### src/rtl/step_pulse_conditioner_pkg.sv
// Shared types and helpers for the STEP pulse conditioner.
// Optional position counters: STEP_COND_POS_CNT_EN.
package step_pulse_conditioner_pkg;

  typedef enum logic [1:0] {
    ST_IDLE = 2'd0,
    ST_HIGH = 2'd1,
    ST_GAP  = 2'd2
  } st_e;

  // Timer holds max(high, gap) - 1; never narrower than one bit
  function automatic int tmr_w(input int hi, input int gap);
    int m;
    m = (hi > gap) ? hi : gap;
    return ($clog2(m) < 1) ? 1 : $clog2(m);
  endfunction

endpackage

### src/rtl/step_pulse_conditioner_channel.sv
// One STEP axis: sync, edge detect, pending queue, FSM, overflow.
// Position counter present only with STEP_COND_POS_CNT_EN.
module step_axis_channel
  import step_pulse_conditioner_pkg::*;
#(
  parameter int STEP_HIGH_CYC = 50,
  parameter int STEP_GAP_CYC  = 50,
  parameter int PEND_W        = 4
) (
  input  logic clk_i,
  input  logic rst_ni,
  input  logic enable_i,
  input  logic pulse_i,
  input  logic clr_ovf_i,
`ifdef STEP_COND_POS_CNT_EN
  input  logic pos_clr_i,
  output logic signed [15:0] pos_o,
`endif
  output logic step_o,
  output logic busy_o,
  output logic ovf_o
);

  localparam int TW = tmr_w(STEP_HIGH_CYC, STEP_GAP_CYC);
  localparam logic [TW-1:0] HI_LD = TW'(STEP_HIGH_CYC - 1);
  localparam logic [TW-1:0] GP_LD = TW'(STEP_GAP_CYC - 1);

  logic s1_q, s2_q, d_q;
  logic edg;
  st_e st_q, st_d;
  logic [TW-1:0] tmr_q, tmr_d;
  logic [PEND_W-1:0] pend_q, pend_d;
  logic step_q, step_d;
  logic ovf_q, ovf_d;
  logic take, req, pend_nz, pend_full;
  logic enq, deq, drop;

  // Two-flop synchroniser plus delay flop for edge detect
  always_ff @(posedge clk_i or negedge rst_ni) begin
    if (!rst_ni) begin
      s1_q <= 1'b0;
      s2_q <= 1'b0;
      d_q  <= 1'b0;
    end else begin
      s1_q <= pulse_i;
      s2_q <= s1_q;
      d_q  <= s2_q;
    end
  end

  assign edg       = s2_q & ~d_q & enable_i;
  assign pend_nz   = |pend_q;
  assign pend_full = &pend_q;
  assign req       = enable_i & (pend_nz | edg);

  // State, timer, output and queue registers
  always_ff @(posedge clk_i or negedge rst_ni) begin
    if (!rst_ni) begin
      st_q   <= ST_IDLE;
      tmr_q  <= '0;
      step_q <= 1'b0;
      pend_q <= '0;
      ovf_q  <= 1'b0;
    end else begin
      st_q   <= st_d;
      tmr_q  <= tmr_d;
      step_q <= step_d;
      pend_q <= pend_d;
      ovf_q  <= ovf_d;
    end
  end

  // Next state: HIGH and GAP always run their full timer
  always_comb begin
    st_d  = st_q;
    tmr_d = tmr_q;
    take  = 1'b0;
    unique case (st_q)
      ST_IDLE: begin
        if (req) begin
          st_d  = ST_HIGH;
          tmr_d = HI_LD;
          take  = 1'b1;
        end
      end
      ST_HIGH: begin
        if (tmr_q == '0) begin
          st_d  = ST_GAP;
          tmr_d = GP_LD;
        end else begin
          tmr_d = tmr_q - TW'(1);
        end
      end
      ST_GAP: begin
        if (tmr_q == '0) begin
          if (req) begin
            st_d  = ST_HIGH;
            tmr_d = HI_LD;
            take  = 1'b1;
          end else begin
            st_d = ST_IDLE;
          end
        end else begin
          tmr_d = tmr_q - TW'(1);
        end
      end
      default: st_d = ST_IDLE;
    endcase
  end

  // Outputs: STEP is registered from the next state
  always_comb begin
    step_d = (st_d == ST_HIGH);
  end

  // Pending queue: a step starts from the queue first, else the edge
  always_comb begin
    deq    = take & pend_nz;
    enq    = edg & ~(take & ~pend_nz);
    drop   = enq & ~deq & pend_full;
    pend_d = pend_q;
    if (!enable_i) begin
      pend_d = '0;
    end else if (enq & ~deq & ~pend_full) begin
      pend_d = pend_q + PEND_W'(1);
    end else if (deq & ~enq) begin
      pend_d = pend_q - PEND_W'(1);
    end
    ovf_d = drop | (ovf_q & ~clr_ovf_i);
  end

  assign step_o = step_q;
  assign busy_o = (st_q != ST_IDLE) | pend_nz;
  assign ovf_o  = ovf_q;

`ifdef STEP_COND_POS_CNT_EN
  logic signed [15:0] pos_q;

  // Count STEP rising edges; clear has priority
  always_ff @(posedge clk_i or negedge rst_ni) begin
    if (!rst_ni) begin
      pos_q <= '0;
    end else if (pos_clr_i) begin
      pos_q <= '0;
    end else if (step_d & ~step_q) begin
      pos_q <= pos_q + 16'sd1;
    end
  end

  assign pos_o = pos_q;
`endif

endmodule

### src/rtl/step_pulse_conditioner.sv
// X/Y STEP conditioner top: two independent axis channels.
// Optional position counters: STEP_COND_POS_CNT_EN.
module step_pulse_conditioner
  import step_pulse_conditioner_pkg::*;
#(
  parameter int STEP_HIGH_CYC = 50,
  parameter int STEP_GAP_CYC  = 50,
  parameter int PEND_W        = 4
) (
  input  logic sysclk,
  input  logic rst_n,
  input  logic enable,
  input  logic pulse_x_in,
  input  logic pulse_y_in,
  input  logic clr_ovf,
`ifdef STEP_COND_POS_CNT_EN
  input  logic pos_clr,
`endif
  output logic step_x_out,
  output logic step_y_out,
  output logic busy_x,
  output logic busy_y,
  output logic ovf_x,
  output logic ovf_y
`ifdef STEP_COND_POS_CNT_EN
  ,
  output logic signed [15:0] pos_x,
  output logic signed [15:0] pos_y
`endif
);

  step_axis_channel #(
    .STEP_HIGH_CYC(STEP_HIGH_CYC),
    .STEP_GAP_CYC (STEP_GAP_CYC),
    .PEND_W       (PEND_W)
  ) u_x (
    .clk_i    (sysclk),
    .rst_ni   (rst_n),
    .enable_i (enable),
    .pulse_i  (pulse_x_in),
    .clr_ovf_i(clr_ovf),
`ifdef STEP_COND_POS_CNT_EN
    .pos_clr_i(pos_clr),
    .pos_o    (pos_x),
`endif
    .step_o   (step_x_out),
    .busy_o   (busy_x),
    .ovf_o    (ovf_x)
  );

  step_axis_channel #(
    .STEP_HIGH_CYC(STEP_HIGH_CYC),
    .STEP_GAP_CYC (STEP_GAP_CYC),
    .PEND_W       (PEND_W)
  ) u_y (
    .clk_i    (sysclk),
    .rst_ni   (rst_n),
    .enable_i (enable),
    .pulse_i  (pulse_y_in),
    .clr_ovf_i(clr_ovf),
`ifdef STEP_COND_POS_CNT_EN
    .pos_clr_i(pos_clr),
    .pos_o    (pos_y),
`endif
    .step_o   (step_y_out),
    .busy_o   (busy_y),
    .ovf_o    (ovf_y)
  );

endmodule
### config.mk
export PLATFORM = asap7
export DESIGN_NAME = step_pulse_conditioner
export DESIGN_NICKNAME = d
export VERILOG_FILES = /design/src/rtl/step_pulse_conditioner_pkg.sv /design/src/rtl/step_pulse_conditioner_channel.sv /design/src/rtl/step_pulse_conditioner.sv
export SDC_FILE = /design/constraint.sdc
export NUM_CORES = 1
export LEC_CHECK = 0
export ABC_AREA = 1
export BUFFER_PORTS_ARGS = -buffer_cell BUFx3_ASAP7_75t_R
export CAP_MARGIN = 20
export CORE_MARGIN = 3
export CORE_UTILIZATION = 45
export CORNER = BC
export DETAILED_ROUTE_END_ITERATION = 10
export PLACE_DENSITY = 0.63
export SLEW_MARGIN = 0
export SYNTH_ARGS = -nofsm -noshare
export SYNTH_HDL_FRONTEND = slang
export SYNTH_HIERARCHICAL = 1
export SYNTH_MINIMUM_KEEP_SIZE = 0
export SYNTH_SLANG_ARGS = --single-unit
### constraint.sdc
# times in ps, capacitances in fF
create_clock -name sysclk -period 310 [get_ports sysclk]
set_clock_uncertainty 10 [all_clocks]
set_input_delay 62 -clock sysclk [delete_from_list [all_inputs] [get_ports sysclk]]
set_output_delay 62 -clock sysclk [all_outputs]
set_load 10 [all_outputs]
Yosys cells after proc, flatten, opt, wreduce, memory -nomap -nowiden --
Cells that the tools add are included. W data, S select, Z words.
Word-level totals: flip-flop bits (word level) 34, bits in latches 0, RAM bits 0, memory bits (read-only) 0, output and inout port bits 6, word-level logic and storage cells 113, memories 0
Cells by class: $add $sub $neg 6, multipliers 0, divide/modulo/power cells 0, $lt $le $gt $ge 0, equality and inequality tests 8, shift operators 0, multiplexer cells 30, bitwise logic cells 41, reductions and logical operators 12
Operators with widths (count):
- $mux W6 | 6
- $pmux W6 S3 | 2
- $mux W4 | 6
- $and A1 B1 Y1 | 22
- $not A1 Y1 | 13
- $logic_not A6 Y1 | 2
- $mux W2 | 6
- $pmux W2 S3 | 2
- $sub A6 B1 Y6 const B | 2
- $add A4 B1 Y4 const B | 2
- $eq A2 B1 Y1 const B | 4
- $reduce_and A4 Y1 | 2
- $reduce_or A4 Y1 | 2
- $sub A4 B1 Y4 const B | 2
- $mux W1 | 6
- $ne A3 B1 Y1 const B | 2
- $or A1 B1 Y1 | 6
- $reduce_bool A3 Y1 | 2
- $eq A2 B2 Y1 const B | 2
- $logic_not A2 Y1 | 2
- $pmux W1 S2 | 2
- $reduce_bool A2 Y1 | 2

Depth between registers and ports, before layout --
Gate-level depths: netlist of the first run.
depth in word-level cells 16, depth in mapped cells 10

By module --
The synthesis of the first run kept the hierarchy.
Modules (own cells, without submodules):
- step_axis_channel | times used 2, cells each 114, area each 15.294 um2, seq. area each 6.065 um2

Worst setup path before layout of the first run --
No wires, ideal clock.
path type register -> register, start reg u_x.tmr_q[3], end reg u_x.pend_q[2], library setup time 14.9 ps, arrival 211.0 ps, path slack 74.2 ps, stages on the path, launching flop included 11, clock period less this slack 235.8 ps, cell sequence DFFASRHQNx1 INVx5 NOR3x2 AOI21x1 OAI21x1 NOR2x2 FAx1 INVx1 AND3x1 OAI21x1 NAND2x2
On the way: cells in the longest elaborated chain, start to end 10, elaborated cells on any way between the ends 15
RTL lines:
- from (decl) | RTL line step_pulse_conditioner_channel.sv:31 | logic [TW-1:0] tmr_q, tmr_d;
- from (signal assigned) | RTL line step_pulse_conditioner_channel.sv:66 | tmr_q <= tmr_d;
- $logic_not A6 Y1 * | RTL line step_pulse_conditioner_channel.sv:95 | if (tmr_q == '0) begin
- $mux W1 * | RTL line step_pulse_conditioner_channel.sv:95
- $pmux W1 S2 * | RTL line step_pulse_conditioner_channel.sv:78 | unique case (st_q)
- $and A1 B1 Y1 | RTL line step_pulse_conditioner_channel.sv:119 | enq = edg & ~(take & ~pend_nz);
- $not A1 Y1 | RTL line step_pulse_conditioner_channel.sv:119
- $and A1 B1 Y1 | RTL line step_pulse_conditioner_channel.sv:119
- $and A1 B1 Y1 (2 in a row) | RTL line step_pulse_conditioner_channel.sv:124 | end else if (enq & ~deq & ~pend_full) begin
- $mux W4 | RTL line step_pulse_conditioner_channel.sv:124
- $mux W4 | RTL line step_pulse_conditioner_channel.sv:122 | if (!enable_i) begin
- to (signal assigned) | RTL line step_pulse_conditioner_channel.sv:68 | pend_q <= pend_d;
- to (decl) | RTL line step_pulse_conditioner_channel.sv:32 | logic [PEND_W-1:0] pend_q, pend_d;
Mark *: on every way between the ends. The rest lies on a longest branch, timed or not. A chain may end at the register's enable or synchronous reset.

Worst setup path after layout of the first run --
start reg u_x.tmr_q[0], end reg u_x.pend_q[2]
The elaborated chain is that of the path after synthesis.

==> impl_metrics.csv, run 1 <==
group,metric,value,unit
run_status,status,"finished clean",
yosys,synth_comb_area_leader,"simple AND/OR/NAND/NOR gates",
yosys,synthXorXnorAreaFrac,1.14,%
yosys,netlist_area,30.6,um^2
layout,final_net_count,282,
yosys,yosysTopAreaCell,"DFFASRHQNx1",
yosys,avgSynthCellArea,0.134,um^2
sta,rsz0062_at_grt,"no",
drt,drt_iter0_drc,54,
worst_setup_path,cp-start-kind,"flip-flop",
pwr,clkPwrFrac,11.7,%
layout,syn_to_final_growth,14.8,%
sta,relSlewSlack,74.8,%
floorplan,die_h,14.2,um
global_routing,grt_overflow_total,0,
drt,wl_per_cell,1.42,um
clocking,cts_sinks,32,
floorplan,ios,12,
floorplan,row_count,29,
layout,n_antenna_cell,0,
placed_design,dpl.hpwl,371,um
pwr,swShare,48.0,%
clocking,cts_hold_buffers,0,
sta,layout_min_cycle_time,252,ps
clocking,clockBufferDepth,2,
worst_setup_path,path_cells,"NAND2x2, NOR3x2, AOI21x1, OAI21x1, NOR2x2, FAx1, INVx1, AND3x1, OAI21x1, NAND2x2",
layout,final_cell_mix,"INVx1, DFFASRHQNx1, TIEHIx1",
sta,setup_viol,0,
clocking,cts_tree,"done",
sta,max_freq,3960,MHz
sta,slew_viol_final,0,
worst_setup_path,critPathCaptureType,"flip-flop",
worst_setup_path,crit_family,"simple AND/OR/NAND/NOR gates",
clocking,post_cts_resized,0,
worst_setup_path,crit_buf_inv,1,
worst_setup_path,crit_fanout,5,
drt,routed-via-count,1913,
drt,drc,0,
pwr,seq_power_share,32.7,%
worst_setup_path,slowest_stage,"DFFASRHQNx1",
yosys,synth_compound_area_share,22.3,%
drt,drt-total-wl,472,um
clocking,htree_levels,2,
global_routing,grt_pass1_wl,820,um
yosys,yosys_warnings,34,
yosys,yosys-top-cells-area,"DFFASRHQNx1, OAI21x1, INVx1",
floorplan,die-area,203,um^2
pwr,combPwrFrac,55.6,%
yosys,synth_seq_area_share,39.7,%
clocking,clk_latency,38,ps
layout,layout-drive-gt1-share,22.9,%
yosys,ys_seq_elements,32,
drt,firstDrtPassIters,2,
floorplan,die_x,14.2,um
sta,worstMarginPinSlew,80.7,ps
pwr,p_total,0.887,mW
yosys,synth.top_cell.area_share,39.7,%
worst_setup_path,path_class,"flip-flop to flip-flop",
drt,ant_nets,0,
worst_setup_path,critPathArrivalTime,268,ps
floorplan,core_area,64.3,um^2
worst_setup_path,critical_path_required,325,ps
yosys,synth-simple-area-share,26.2,%
yosys,yosys_most_used_dff,"DFFASRHQNx1",
worst_hold_path,hold_class,"input port to flip-flop",
drt,route.m4.wl,44,um
pwr,p_switching,0.425,mW
pwr,p_per_area,25200,mW/mm^2
global_routing,grt_pass1_vias,1856,
placed_design,port_buffers,11,
placed_design,gp_congestion,0.530,
worst_setup_path,critical_path.max_stage_delay,53,ps
floorplan,start_util,47.6,%
drt,drt-m2-wl,190,um
global_routing,grt_max_degree,33,
yosys,ys_types,28,
sta,tns,0,ps
sta,hold_viol,0,
clocking,clkSlewWorstSetupHoldPaths,23,ps
drt,wl_m3,230,um
global_routing,grtUsageTotal,3.08,%
clocking,post-cts-setup-buffer-count,0,
sta,fin_crit_sh,81.4,%
clocking,root_buffer,"BUFx2",
pwr,leakage,16.9,nW
yosys,ys_async_sr_fraction,100,%
yosys,synth_fa_ha_area_share,1.33,%
pwr,p_int,0.461,mW
drt,via_per_inst,5.74,
pwr,ir_drop,3430,uV
layout,final_common_cell,"INVx1",
yosys,synthCells,228,
flow_run,cap_violations,0,
clocking,cts_made_buffers,5,
## per-stage QoR
step                cells  instance area (um^2)  util, %  setup slack [ps]  hold WS (ps)
floorplan             258                  31.9        -              74.2          20.8
global placement      325                  34.4     53.5              61.0          20.9
detailed placement    325                  34.4     53.5              61.2          21.4
CTS                   333                  35.1     54.7              57.3          8.06
global route          333                  35.1     54.7              48.3          5.63
finish                333                  35.1     54.7              57.5          9.69
## Yosys cell counts, drive strengths merged, types with 4 or more instances
library cell   n
AO21          10
INV           52
AND3          12
NAND2         22
NAND3          4
NOR2          18
AO22           4
OAI21         26
AOI21         12
DFFASRHQN     32
AO32           4
AND2          14
NOR3           4
## cell families (layout without fill, tap and decap cells)
logic type,Yosys count,in the layout
xor+xnor,2,2
flops,32,32
other cells,2,32
buf+inv,54,71
fa+ha+maj,2,2
compound gates,60,60
simple gates,76,76
## sequential cells by signal, indices dropped and copies added, names as in the netlist
signal and cells:
u_y/st_q 2, u_x/s2_q 1, u_x/ovf_o 1, u_y/s1_q 1
u_y/d_q 1, u_x/tmr_q 6, u_y/ovf_o 1, u_y/s2_q 1
u_x/d_q 1, u_y/pend_q 4, u_x/s1_q 1, u_x/pend_q 4
u_y/tmr_q 6, u_x/st_q 2
## per-layer routing
| metal | vias to the layer above | part of all wire [%] | GRT usage, % |
|---|---|---|---|
| M1 | 777 | - | - |
| M2 | 1070 | 40 | 6.22 |
| M3 | 53 | 49 | 6.18 |
| M4 | 13 | 9.3 | 1.84 |
| M5 | 0 | 1.5 | 0.723 |
| M6 | 0 | 0 | 0 |
| M7 | - | 0 | 0 |
## power groups by stage
stage	clock (mW)	combinational, mW	sequential [mW]
2_1_floorplan	0	0.462	0.279
5_1_grt	0.112	0.518	0.295
6_report	0.104	0.493	0.290
3_3_place_gp	0	0.491	0.295
4_1_cts	0.108	0.496	0.290
3_5_place_dp	0	0.495	0.295
## area by class of cell
type,count,area (um^2)
timing repair buffer,11,0.962
tie,32,1.40
sequential,32,12.1
inverter,52,2.60
tap,58,1.69
multi-input combinational,140,15.6
clock inverter,1,0.0729
fill,372,29.1
clock buffer,7,0.671
## worst paths after layout
check	startpoint	end	slack [ps]	cells past startpoint
max reg2reg	u_x/tmr_q[0]$_DFFE_PN0P_	u_x/pend_q[2]$_DFFE_PN0P_	58	10
max in group asynchronous	rst_n	u_y/pend_q[2]$_DFFE_PN0P_	249	1
max	u_x/tmr_q[0]$_DFFE_PN0P_	u_x/pend_q[2]$_DFFE_PN0P_	58	10
min in group asynchronous	rst_n	u_x/tmr_q[0]$_DFFE_PN0P_	17	1
min reg2reg	u_y/s2_q$_DFF_PN0_	u_y/d_q$_DFF_PN0_	21	1
min	pulse_y_in	u_y/s1_q$_DFF_PN0_	10	1
Note: power is estimated with default switching activity, not from simulation.
==> run 2: changes to the inputs <==
==> constraint.sdc (replaced) <==
# times in ps, capacitances in fF
create_clock -name sysclk -period 240 [get_ports sysclk]
set_clock_uncertainty 10 [all_clocks]
set_input_delay 48 -clock sysclk [delete_from_list [all_inputs] [get_ports sysclk]]
set_output_delay 48 -clock sysclk [all_outputs]
set_load 10 [all_outputs]
==> impl_metrics.csv, run 2 (synthesis results as in run 1) <==
group,metric,value,unit
run_status,status,"finished clean",
placed_design,gp_congestion,0.548,
layout,largestRegisters,"u_x/tmr_q x6, u_y/tmr_q x6",
pwr,p_per_area,32700,mW/mm^2
pwr,clkPwrFrac,11.7,%
drt,ant_nets,0,
drt,firstDrtPassIters,2,
clocking,root_buffer,"BUFx2",
placed_design,port_buffers,11,
worst_hold_path,hold_class,"input port to async pin",
clocking,post_cts_resized,0,
pwr,combPwrFrac,58.2,%
sta,setup_viol,0,
floorplan,die-area,203,um^2
sta,fin_crit_sh,95.4,%
layout,final_net_count,297,
global_routing,grt_overflow_total,0,
worst_setup_path,critPathArrivalTime,171,ps
placed_design,post-place-cells,336,
clocking,clockBufferDepth,2,
layout,instances_no_fill,348,
drt,drt-m2-wl,200,um
drt,route.m4.wl,39,um
sta,layout_min_cycle_time,229,ps
placed_design,placed_area,35.3,um^2
drt,routed-via-count,1981,
floorplan,row_count,29,
drt,drt-total-wl,490,um
worst_setup_path,crit_fanout,4,
worst_setup_path,critical_path_required,182,ps
floorplan,die_x,14.2,um
layout,syn_to_final_growth,19.2,%
pwr,seq_power_share,30.1,%
worst_setup_path,critPathCaptureType,"output port",
layout,multi_input_area,15.6,um^2
worst_setup_path,r2r_slack,14,ps
clocking,htree_levels,2,
floorplan,die_h,14.2,um
pwr,leakage,18.2,nW
floorplan,ios,12,
worst_setup_path,cp-start-kind,"flip-flop",
pwr,p_switching,0.559,mW
clocking,clkSlewWorstSetupHoldPaths,23,ps
floorplan,core_area,64.3,um^2
pwr,swShare,47.0,%
pwr,p_int,0.631,mW
clocking,cts_made_buffers,5,
global_routing,grt_pass1_vias,1937,
drt,drc,0,
layout,final_area,36.5,um^2
floorplan,start_util,47.6,%
layout,regArea,12.1,um^2
clocking,clk_latency,37,ps
drt,via_per_inst,5.69,
sta,hold_viol,0,
drt,drt_iter0_drc,42,
sta,worstMarginPinSlew,74.6,ps
sta,slew_viol_final,0,
layout,final_common_cell,"INVx1",
layout,fillCellCount,394,
global_routing,grt_pass1_wl,842,um
global_routing,grtUsageTotal,3.17,%
worst_setup_path,path_class,"flip-flop to output port",
sta,relSlewSlack,76.7,%
layout,n_antenna_cell,0,
drt,wl_per_cell,1.41,um
sta,max_freq,4370,MHz
sta,rsz0062_at_grt,"no",
drt,wl_m3,244,um
flow_run,cap_violations,0,
clocking,cts_tree,"done",
layout,final_cell_mix,"INVx1, DFFASRHQNx1, TIEHIx1",
global_routing,grt_max_degree,33,
sta,tns,0,ps
clocking,cts_sinks,32,
layout,layout-drive-gt1-share,26.9,%
placed_design,dpl.hpwl,382,um
pwr,ir_drop,4900,uV
==> run 2: power by group through the flow <==
stage | clock network [mW] | logic (mW) | registers [mW]
3_3_place_gp | 0 | 0.683 | 0.365
6_report | 0.139 | 0.693 | 0.358
5_1_grt | 0.147 | 0.727 | 0.365
2_1_floorplan | 0 | 0.596 | 0.360
3_5_place_dp | 0 | 0.685 | 0.367
4_1_cts | 0.142 | 0.688 | 0.361
==> run 2: area by class of cell <==
class / instances / area share, %
Clock buffer: 7 / 1.96
Clock inverter: 1 / 0.200
Inverter: 52 / 7.12
Multi-Input combinational cell: 140 / 42.8
Sequential cell: 32 / 33.3
Tap cell: 58 / 4.64
Tie cell: 32 / 3.84
Timing Repair Buffer: 26 / 6.16
==> run 2: timing repair <==
action	CTS	global route
hold endpoints to repair	2	0
setup endpoints to repair	0	1
hold buffers	2	0
setup buffers	0	2
==> run 2: stage by stage <==
stage	total power [mW]	utilization (%)	hold slack, ps	setup WS, ps
finish	1.19	56.7	5.25	11.0
global route	1.24	56.7	3.73	2.29
CTS	1.19	56.4	5.92	2.26
detailed placement	1.05	55.0	21.1	17.9
global placement	1.05	55.0	20.9	19.5
floorplan	0.957	-	20.8	4.15
==> run 2: worst max-delay path, cell delays in order (launching register included) <==
cell and delay (ps):
DFFASRHQNx1 55, AND2x2 24, AND2x2 19, NAND3x1 9, BUFx3 24
==> run 2: layer usage <==
metal | track usage [%] | vias to the layer above | part of all wire [%]
M7 | 0 | - | 0
M6 | 0 | 0 | 0
M5 | 0.603 | 0 | 1.0
M4 | 1.80 | 10 | 8.0
M3 | 6.35 | 47 | 50
M2 | 6.64 | 1119 | 41
M1 | - | 805 | -
==> run 2: final timing paths <==
| kind | startpoint | to | cells after the start |
|---|---|---|---|
| max in group asynchronous | rst_n | u_x/ovf_o$_DFF_PN0_ | 1 |
| min in group sysclk | pulse_y_in | u_y/s1_q$_DFF_PN0_ | 2 |
| worst min register to register | u_x/s1_q$_DFF_PN0_ | u_x/s2_q$_DFF_PN0_ | 1 |
| worst max register to register | u_y/tmr_q[1]$_DFFE_PN0P_ | u_y/pend_q[3]$_DFFE_PN0P_ | 9 |
| worst max-delay path | u_x/pend_q[3]$_DFFE_PN0P_ | busy_x | 4 |
| worst min-delay path | rst_n | u_x/tmr_q[3]$_DFFE_PN0P_ | 1 |
